--- config.mk ---
export PLATFORM = asap7
export DESIGN_NAME = shift_sub_divider
export DESIGN_NICKNAME = d
export VERILOG_FILES = /design/src/rtl/div_pkg.sv /design/src/rtl/div_step.sv /design/src/rtl/shift_sub_divider.sv
export SDC_FILE = /design/constraint.sdc
export NUM_CORES = 1
export LEC_CHECK = 0
export ABC_AREA = 1
export CAP_MARGIN = 30
export CORE_MARGIN = 1
export CORE_UTILIZATION = 35
export CORNER = TC
export CTS_BUF_LIST = BUFx8_ASAP7_75t_R
export CTS_CLUSTER_SIZE = 24
export DETAILED_ROUTE_END_ITERATION = 16
export DONT_BUFFER_PORTS = 1
export SLEW_MARGIN = 20
export SYNTH_ARGS = -nofsm -noshare
export SYNTH_HDL_FRONTEND = slang
export SYNTH_SLANG_ARGS = --single-unit
export TNS_END_PERCENT = 1
--- constraint.sdc ---
# times in ps, capacitances in fF
create_clock -name Clk -period 310 [get_ports Clk]
set_input_delay 62 -clock Clk [delete_from_list [all_inputs] [get_ports Clk]]
set_output_delay 62 -clock Clk [all_outputs]
set_load 3 [all_outputs]
--- src/rtl/div_pkg.sv ---
// Shared definitions for the shift-and-subtract divider: FSM state encoding and
// the width of the step counter.
package div_pkg;

  typedef enum logic [2:0] {
    IDLE = 3'd0,
    CHK  = 3'd1,
    SH   = 3'd2,
    SUB  = 3'd3,
    DONE = 3'd4
  } state_t;

  // Counter must be able to hold the value n itself.
  function automatic int CNT_W(input int n);
    return $clog2(n + 1);
  endfunction

endpackage

--- src/rtl/div_step.sv ---
// One restoring-division step: compares the upper accumulator slice against the
// divisor and provides the difference for the conditional subtract.
module div_step #(
  parameter int N = 4
) (
  input  logic [N:0]   acc_hi,
  input  logic [N-1:0] divisor,
  output logic         ge,
  output logic [N:0]   diff
);

  logic [N:0] divisor_ext;

  // Full N+1-bit compare so the shifted-out guard bit takes part in the decision.
  assign divisor_ext = {1'b0, divisor};
  assign ge          = (acc_hi >= divisor_ext);
  assign diff        = acc_hi - divisor_ext;

endmodule

--- src/rtl/shift_sub_divider.sv ---
// Sequential restoring divider: 2N-bit dividend / N-bit divisor -> N-bit quotient
// and remainder, with overflow flag and the St/Idle/Load/Done handshake.
module shift_sub_divider
  import div_pkg::*;
#(
  parameter int N = 4
) (
  input  logic           Clk,
  input  logic           Rst,
  input  logic           St,
  input  logic [2*N-1:0] Dividend,
  input  logic [N-1:0]   Divisor,
  output logic [N-1:0]   Quotient,
  output logic [N-1:0]   Remainder,
  output logic           V,
  output logic           Idle,
  output logic           Load,
  output logic           Done
);

  localparam int CW = CNT_W(N);

  state_t        state_q, state_d;
  logic [2*N:0]  acc_q, acc_d;
  logic [N-1:0]  div_q, div_d;
  logic [CW-1:0] cnt_q, cnt_d;
  logic          v_q, v_d;

  logic          ge;
  logic [N:0]    diff;

  div_step #(.N(N)) u_step (
    .acc_hi  (acc_q[2*N:N]),
    .divisor (div_q),
    .ge      (ge),
    .diff    (diff)
  );

  always_comb begin
    // NOTE: every _d signal takes its hold value first, so no path through the case can infer a latch.
    state_d = state_q;
    acc_d   = acc_q;
    div_d   = div_q;
    cnt_d   = cnt_q;
    v_d     = v_q;

    unique case (state_q)
      IDLE: begin
        if (St) begin
          acc_d   = {1'b0, Dividend};
          div_d   = Divisor;
          cnt_d   = '0;
          v_d     = 1'b0;
          state_d = CHK;
        end
      end
      // The guard bit is still 0 here, so ge is the upper-half >= divisor test.
      CHK: begin
        if (ge) begin
          v_d     = 1'b1;
          state_d = DONE;
        end else begin
          state_d = SH;
        end
      end
      SH: begin
        acc_d   = {acc_q[2*N-1:0], 1'b0};
        cnt_d   = cnt_q + CW'(1);
        state_d = SUB;
      end
      SUB: begin
        if (ge) begin
          acc_d[2*N:N] = diff;
          acc_d[0]     = 1'b1;
        end
        state_d = (cnt_q == CW'(N)) ? DONE : SH;
      end
      DONE:    state_d = IDLE;
      default: state_d = IDLE;
    endcase
  end

  always_ff @(posedge Clk or posedge Rst) begin
    if (Rst) begin
      state_q <= IDLE;
      acc_q   <= '0;
      div_q   <= '0;
      cnt_q   <= '0;
      v_q     <= 1'b0;
    end else begin
      // NOTE: non-blocking updates so every flop samples the pre-edge values.
      state_q <= state_d;
      acc_q   <= acc_d;
      div_q   <= div_d;
      cnt_q   <= cnt_d;
      v_q     <= v_d;
    end
  end

  assign Quotient  = acc_q[N-1:0];
  assign Remainder = acc_q[2*N-1:N];
  assign V         = v_q;
  assign Idle      = (state_q == IDLE);
  assign Load      = Idle && St;
  assign Done      = (state_q == DONE);

endmodule

==> results.yml, run 1 <==
synth:
  seq_area_frac_synth_pct: 39.97
  synth_compound_area_share_pct: 26.98
  synth_cell_types: 28
  yosysTopAreaCell: "DFFASRHQNx1"
  synth_common_cells: "DFFASRHQNx1 (20), INVx1 (19), OAI21x1 (15), NOR2x1 (11)"
  syn_inst: 138
  yosysWarnings: 1
  yosysMostFrequentCell: "DFFASRHQNx1"
  synth.area.top_cells: "DFFASRHQNx1 (40%), OAI21x1 (9.2%), NOR2x1 (5.1%)"
  post_synth_xor_area_fraction_pct: 2.537
  synth_ff_type: "DFFASRHQNx1"
  synth_top_area_share_pct: 39.97
  synth_fa_ha_area_share_pct: 1.076
  synth_area_per_cell_um2: 0.1375
  async_flop_share_pct: 100.0
  syn-cell-area_um2: 18.97
  synth_comb_area_leader: "compound AO/OA/AOI/OAI gates"
  synth-seq-cells: 20
  synth-simple-area-share_pct: 17.76
pwr:
  power_leakage_nw: 12.06
  vdd_ir_drop_max_mv: 4.686
  power.density_mw_per_mm2: 27000
  power_w: 0.0005732
sta:
  rsz0062_at_grt: "false"
  worst_clock_skew_ps: 1.773
  tns_ps: 0
  period_needed_ps: 291.7
  fmax_mhz: 3428
  fin_crit_sh_pct: 94.11
  slew_headroom_pct: 45.75
  hold_viol: 0
  report.final.slew_viol_count: 0
  worstMarginPinSlew_ps: 173.6
  finalSetupViolations: 0
clock_network:
  cts_buffer_depth: 2
  cts_num_sinks: 20
  clk_latency_ps: 45
  cts_buffers: 3
  cts_hold_buf: 0
  root_buffer: "BUFx8"
  post-cts-setup-buffer-count: 0
  cts_tree: "built"
  clk_pin_slew_ps: 15
  h-tree-depth: 1
  cts_resized: 0
placement:
  gp_congestion: 0.5006
  io_buffers: 0
  dp_hpwl_um: 276.9
  place_area_um2: 20.53
floorplanning:
  rows: 26
  pin_count: 27
  core-area_um2: 51.18
  die-area_um2: 87.63
  initial_core_util_pct: 37.07
  die_x_um: 9.361
  die_h_um: 9.361
min_path:
  hp-class: "in -> reg"
critical_path:
  cp.required_ps: 335
  cp-start-kind: "flip-flop"
  crit_type: "reg -> reg"
  worstSetupEndpointType: "flip-flop"
  crit_arrival_ps: 317
  cp_max_fo: 5
detailed_routing:
  dr.pass1.iters: 2
  drc: 0
  drtIter0Drc: 20
  m3_length_um: 174
  drt_wl_total_um: 343
  wire_per_inst_um: 1.681
  vias_per_cell: 5.662
  ant_nets: 0
  m2Wirelength_um: 118
  wl_m4_um: 32
  via_count: 1155
final_layout:
  syn2layout_area_growth_pct: 11.91
  num_antenna_cells: 0
  nets: 169
  fill_cells: 262
  fin_area_um2: 21.23
  layout-drive-gt1-share_pct: 18.42
global_route:
  grt_pass1_wl_um: 567
  overflow: 0
  grt_util_all_layers_pct: 5.154
  grt_busiest_layer: "M3"
  grt_pass1_vias: 1168
  m2_usage_pct: 9.627
  grt_max_degree: 21
  grtUsagem4_pct: 2.579
  use_m3_pct: 10.91
outcome:
  status: "finished, final reports clean"
flow_run:
  cap_violations: 0
-- state kept, by name (all words and copies together), names as in the netlist --
name and count:
acc_q 9, cnt_q 3, state_q 3, V 1, div_q 4
-- metrics by stage --
step	instances	setup slack (ps)	hold WS, ps	utilization (%)
after floorplan	157	24.66	54.06	-
after global placement	200	17.76	55.64	40.11
after detailed placement	200	14.22	55.69	40.11
after CTS	204	17.38	20.32	41.48
after global routing	204	4.609	19.99	41.48
final	204	18.27	20.85	41.48
-- cell type report --
| type | instances | area, µm² | share of cell area [%] |
|---|---|---|---|
| multi-input combinational | 81 | 9.171 | 43.20 |
| sequential | 20 | 7.582 | 35.71 |
| tap | 52 | 1.516 | 7.143 |
| inverter | 24 | 1.123 | 5.288 |
| tie | 20 | 0.8748 | 4.121 |
| clock buffer | 4 | 0.6998 | 3.297 |
| timing repair buffer | 3 | 0.2624 | 1.236 |
-- cells by family after synthesis --
| family | count (synthesis) |
|---|---|
| AO/OA/AOI/OAI | 42 |
| XOR/XNOR | 3 |
| adder cells (fa/ha/maj) | 1 |
| buffers and inverters | 36 |
| flip-flops | 20 |
| other | 1 |
| AND/OR/NAND/NOR | 35 |
-- power by group --
part | switching [W] | total [W] | internal [W]
clock | 0.0000243 | 0.0000680 | 0.0000437
combinational | 0.000206 | 0.000335 | 0.000129
sequential | 0.0000417 | 0.000170 | 0.000129
total | 0.000272 | 0.000573 | 0.000301
-- final timing paths --
kind	start	to	slack, ps	cells past startpoint
max in group asynchronous	Rst	div_q[1]	241	1
min in group asynchronous	Rst	cnt_q[0]	41	1
hold reg to reg	acc_q[8]	acc_q[8]	55	1
setup / recovery	div_q[0]	acc_q[6]	18	9
setup reg to reg	div_q[0]	acc_q[6]	18	9
hold / removal	Divisor[3]	div_q[3]	21	1
-- worst max-delay path: stages (launching register included) --
cell         delay, ps
DFFASRHQNx1         63
INVx1               17
NAND2x1             17
INVx1               15
FAx1                32
OAI21x1             23
AOI21x1             24
NOR2x2              15
AO21x1              43
OAI21x1             21
-- routing by layer --
| layer | vias to the layer above | part of all wire (%) |
|---|---|---|
| M5 | 0 | 5.0 |
| M4 | 21 | 9.3 |
| M1 | 445 | - |
| M7 | - | 0 |
| M3 | 55 | 51 |
| M2 | 634 | 34 |
| M6 | 0 | 0 |
-- placed cells by master (no fill, tap or decap) --
cell	netlist	routed
OR2x2	1	1
AOI22x1	2	2
OAI21x1	15	15
XNOR2x2	1	1
NOR3x1	1	1
AOI21x1	7	7
AND3x1	3	3
TIEHIx1	1	20
AO22x1	3	3
NAND2x1	6	6
AND2x4	1	1
INVx1	19	19
FAx1	1	1
NOR2x1	11	11
OAI22x1	1	1
BUFx3	2	3
AOI221x1	4	4
DFFASRHQNx1	20	20
NAND2x2	1	1
OR3x1	3	3
INVx2	5	5
OA21x2	2	2
NOR2x2	2	2
XOR2x2	2	2
AO21x1	8	8
BUFx8	0	4
AND2x2	6	6
(Power assumes the default switching activity.)
==> run 2, diff against run 1 <==
--- a/config.mk
+++ b/config.mk
@@ -8,12 +8,13 @@
 export ABC_AREA = 1
 export CAP_MARGIN = 30
 export CORE_MARGIN = 1
-export CORE_UTILIZATION = 35
+export CORE_UTILIZATION = 60
 export CORNER = TC
 export CTS_BUF_LIST = BUFx8_ASAP7_75t_R
 export CTS_CLUSTER_SIZE = 24
 export DETAILED_ROUTE_END_ITERATION = 16
 export DONT_BUFFER_PORTS = 1
+export PLACE_DENSITY = 0.78
 export SLEW_MARGIN = 20
 export SYNTH_ARGS = -nofsm -noshare
 export SYNTH_HDL_FRONTEND = slang
==> run 2 against run 1 <==
Final area fell by 2.4%; combinational power barely moved; clock skew rose by 0.24 ps; critical endpoint is now Load; largest cell class unchanged; highest routed layer unchanged.
==> results.yml, run 2 (synthesized netlist as in run 1, its figures left out) <==
outcome:
  status: "finished, final reports clean"
detailed_routing:
  via_count: 1175
  vias_per_cell: 6.152
  dr.pass1.iters: 2
  drtIter0Drc: 8
  drt_wl_total_um: 327
  wire_per_inst_um: 1.712
  ant_nets: 0
  drc: 0
critical_path:
  cp-start-kind: "flip-flop"
  path_cells: "NAND2x1, OR3x2, INVx3"
  crit_type: "reg -> out"
  worst-path-buf-inv: 1
  worstSetupEndpointType: "output port"
  cp_max_fo: 8
  cp_top_family: "simple AND/OR/NAND/NOR gates"
  crit_arrival_ps: 235
  slowest_delay_ps: 76
  slowest_stage: "DFFASRHQNx1"
  cp.required_ps: 248
min_path:
  hp-class: "in -> reg"
pwr:
  intPower_w: 0.0002903
  seqPwrFrac_pct: 30.1
  power_leakage_nw: 11.82
  swShare_pct: 48.77
  combinationalPowerShare_pct: 59.3
  power.switching_w: 0.0002763
  clkPwrFrac_pct: 10.6
  power.density_mw_per_mm2: 27350
  vdd_ir_drop_max_mv: 13.14
sta:
  slew_headroom_pct: 46.09
  finalSetupViolations: 0
  worstMarginPinSlew_ps: 172.5
  fmax_mhz: 3372
  rsz0062_at_grt: "false"
  tns_ps: 0
  report.final.slew_viol_count: 0
  worst_clock_skew_ps: 2.012
  period_needed_ps: 296.6
  fin_crit_sh_pct: 95.68
  hold_viol: 0
global_route:
  grt_util_all_layers_pct: 7.278
  overflow: 0
  grt_pass1_vias: 1191
  grt_pass1_wl_um: 535
  grt_max_degree: 21
final_layout:
  layout-drive-gt1-share_pct: 18.54
  utilization_pct: 68.98
  register_area_um2: 7.582
  fin_area_um2: 20.72
  largest_reg_flops: 9
  mostFrequentLayoutCells: "DFFASRHQNx1 (20), TIEHIx1 (20), INVx1 (19)"
  fill_cells: 153
  syn2layout_area_growth_pct: 9.221
  reg_top3: "acc_q: 9 flops, div_q: 4 flops"
  nets: 168
  num_antenna_cells: 0
  fin_cells: 191
  multi_input_area_um2: 9.185
  regMostFlops: "acc_q"
floorplanning:
  initial_core_util_pct: 63.16
  core-area_um2: 30.03
  pin_count: 27
  die_h_um: 7.622
  die_x_um: 7.622
  die-area_um2: 58.09
  rows: 20
clock_network:
  clk_pin_slew_ps: 16
  cts_buffer_depth: 2
  cts_tree: "built"
  cts_hold_buf: 0
  h-tree-depth: 1
  post-cts-setup-buffer-count: 0
  clk_latency_ps: 45
  cts_num_sinks: 20
  root_buffer: "BUFx8"
  cts_buffers: 3
placement:
  place_area_um2: 20.09
  gp_congestion: 0.4928
  dpl.cell_count: 187
  dp_hpwl_um: 257.4
  io_buffers: 0
flow_run:
  cap_violations: 0
==> run 2: final timing paths <==
kind | from | cells after the start | slack, ps | to
max | state_q[0] | 3 | 13 | Load
min | Divisor[3] | 1 | 20 | div_q[3]
max reg2reg | div_q[0] | 9 | 18 | acc_q[6]
min reg2reg | acc_q[8] | 1 | 56 | acc_q[8]
max in group asynchronous | Rst | 1 | 241 | acc_q[6]
min in group asynchronous | Rst | 1 | 40 | state_q[1]
==> run 2: layout make-up <==
class                      instances  area share, %
tap                               40          5.630
inverter                          24          5.489
multi-input combinational         81          44.33
timing repair buffer               2         0.8445
clock buffer                       3          2.533
tie                               20          4.222
sequential                        20          36.59
clock inverter                     1         0.3519
==> run 2: power by group through the flow <==
| stage | Sequential (W) | Combinational (W) | Clock [W] |
|---|---|---|---|
| 2_1_floorplan | 0.000166 | 0.000333 | 0 |
| 3_3_place_gp | 0.000171 | 0.000330 | 0 |
| 3_5_place_dp | 0.000172 | 0.000335 | 0 |
| 4_1_cts | 0.000170 | 0.000337 | 0.0000607 |
| 5_1_grt | 0.000173 | 0.000351 | 0.0000636 |
| 6_report | 0.000170 | 0.000336 | 0.0000601 |
==> run 2: repair_timing <==
| item | CTS | global route |
|---|---|---|
| setup endpoints to repair | 1 | 1 |
| resized for setup | 1 | 1 |
| hold endpoints to repair | 0 | 0 |
==> run 2: stage by stage <==
stage | total power [W] | hold WS (ps) | worst slack (ps)
floorplan | 0.0004997 | 54.06 | 24.66
global placement | 0.0005008 | 55.40 | 19.96
detailed placement | 0.0005067 | 56.20 | 15.85
CTS | 0.0005679 | 20.33 | 3.244
global route | 0.0005881 | 18.82 | 5.558
finish | 0.0005667 | 20.13 | 13.40
==> run 2: metal layers <==
metal / GRT usage, % / vias up / wire length (µm)
M1: - / 443 / -
M2: 14.42 / 647 / 112
M3: 15.53 / 65 / 167
M4: 2.261 / 20 / 31
M5: 3.391 / 0 / 16
M6: 0 / 0 / 0
M7: 0 / - / 0
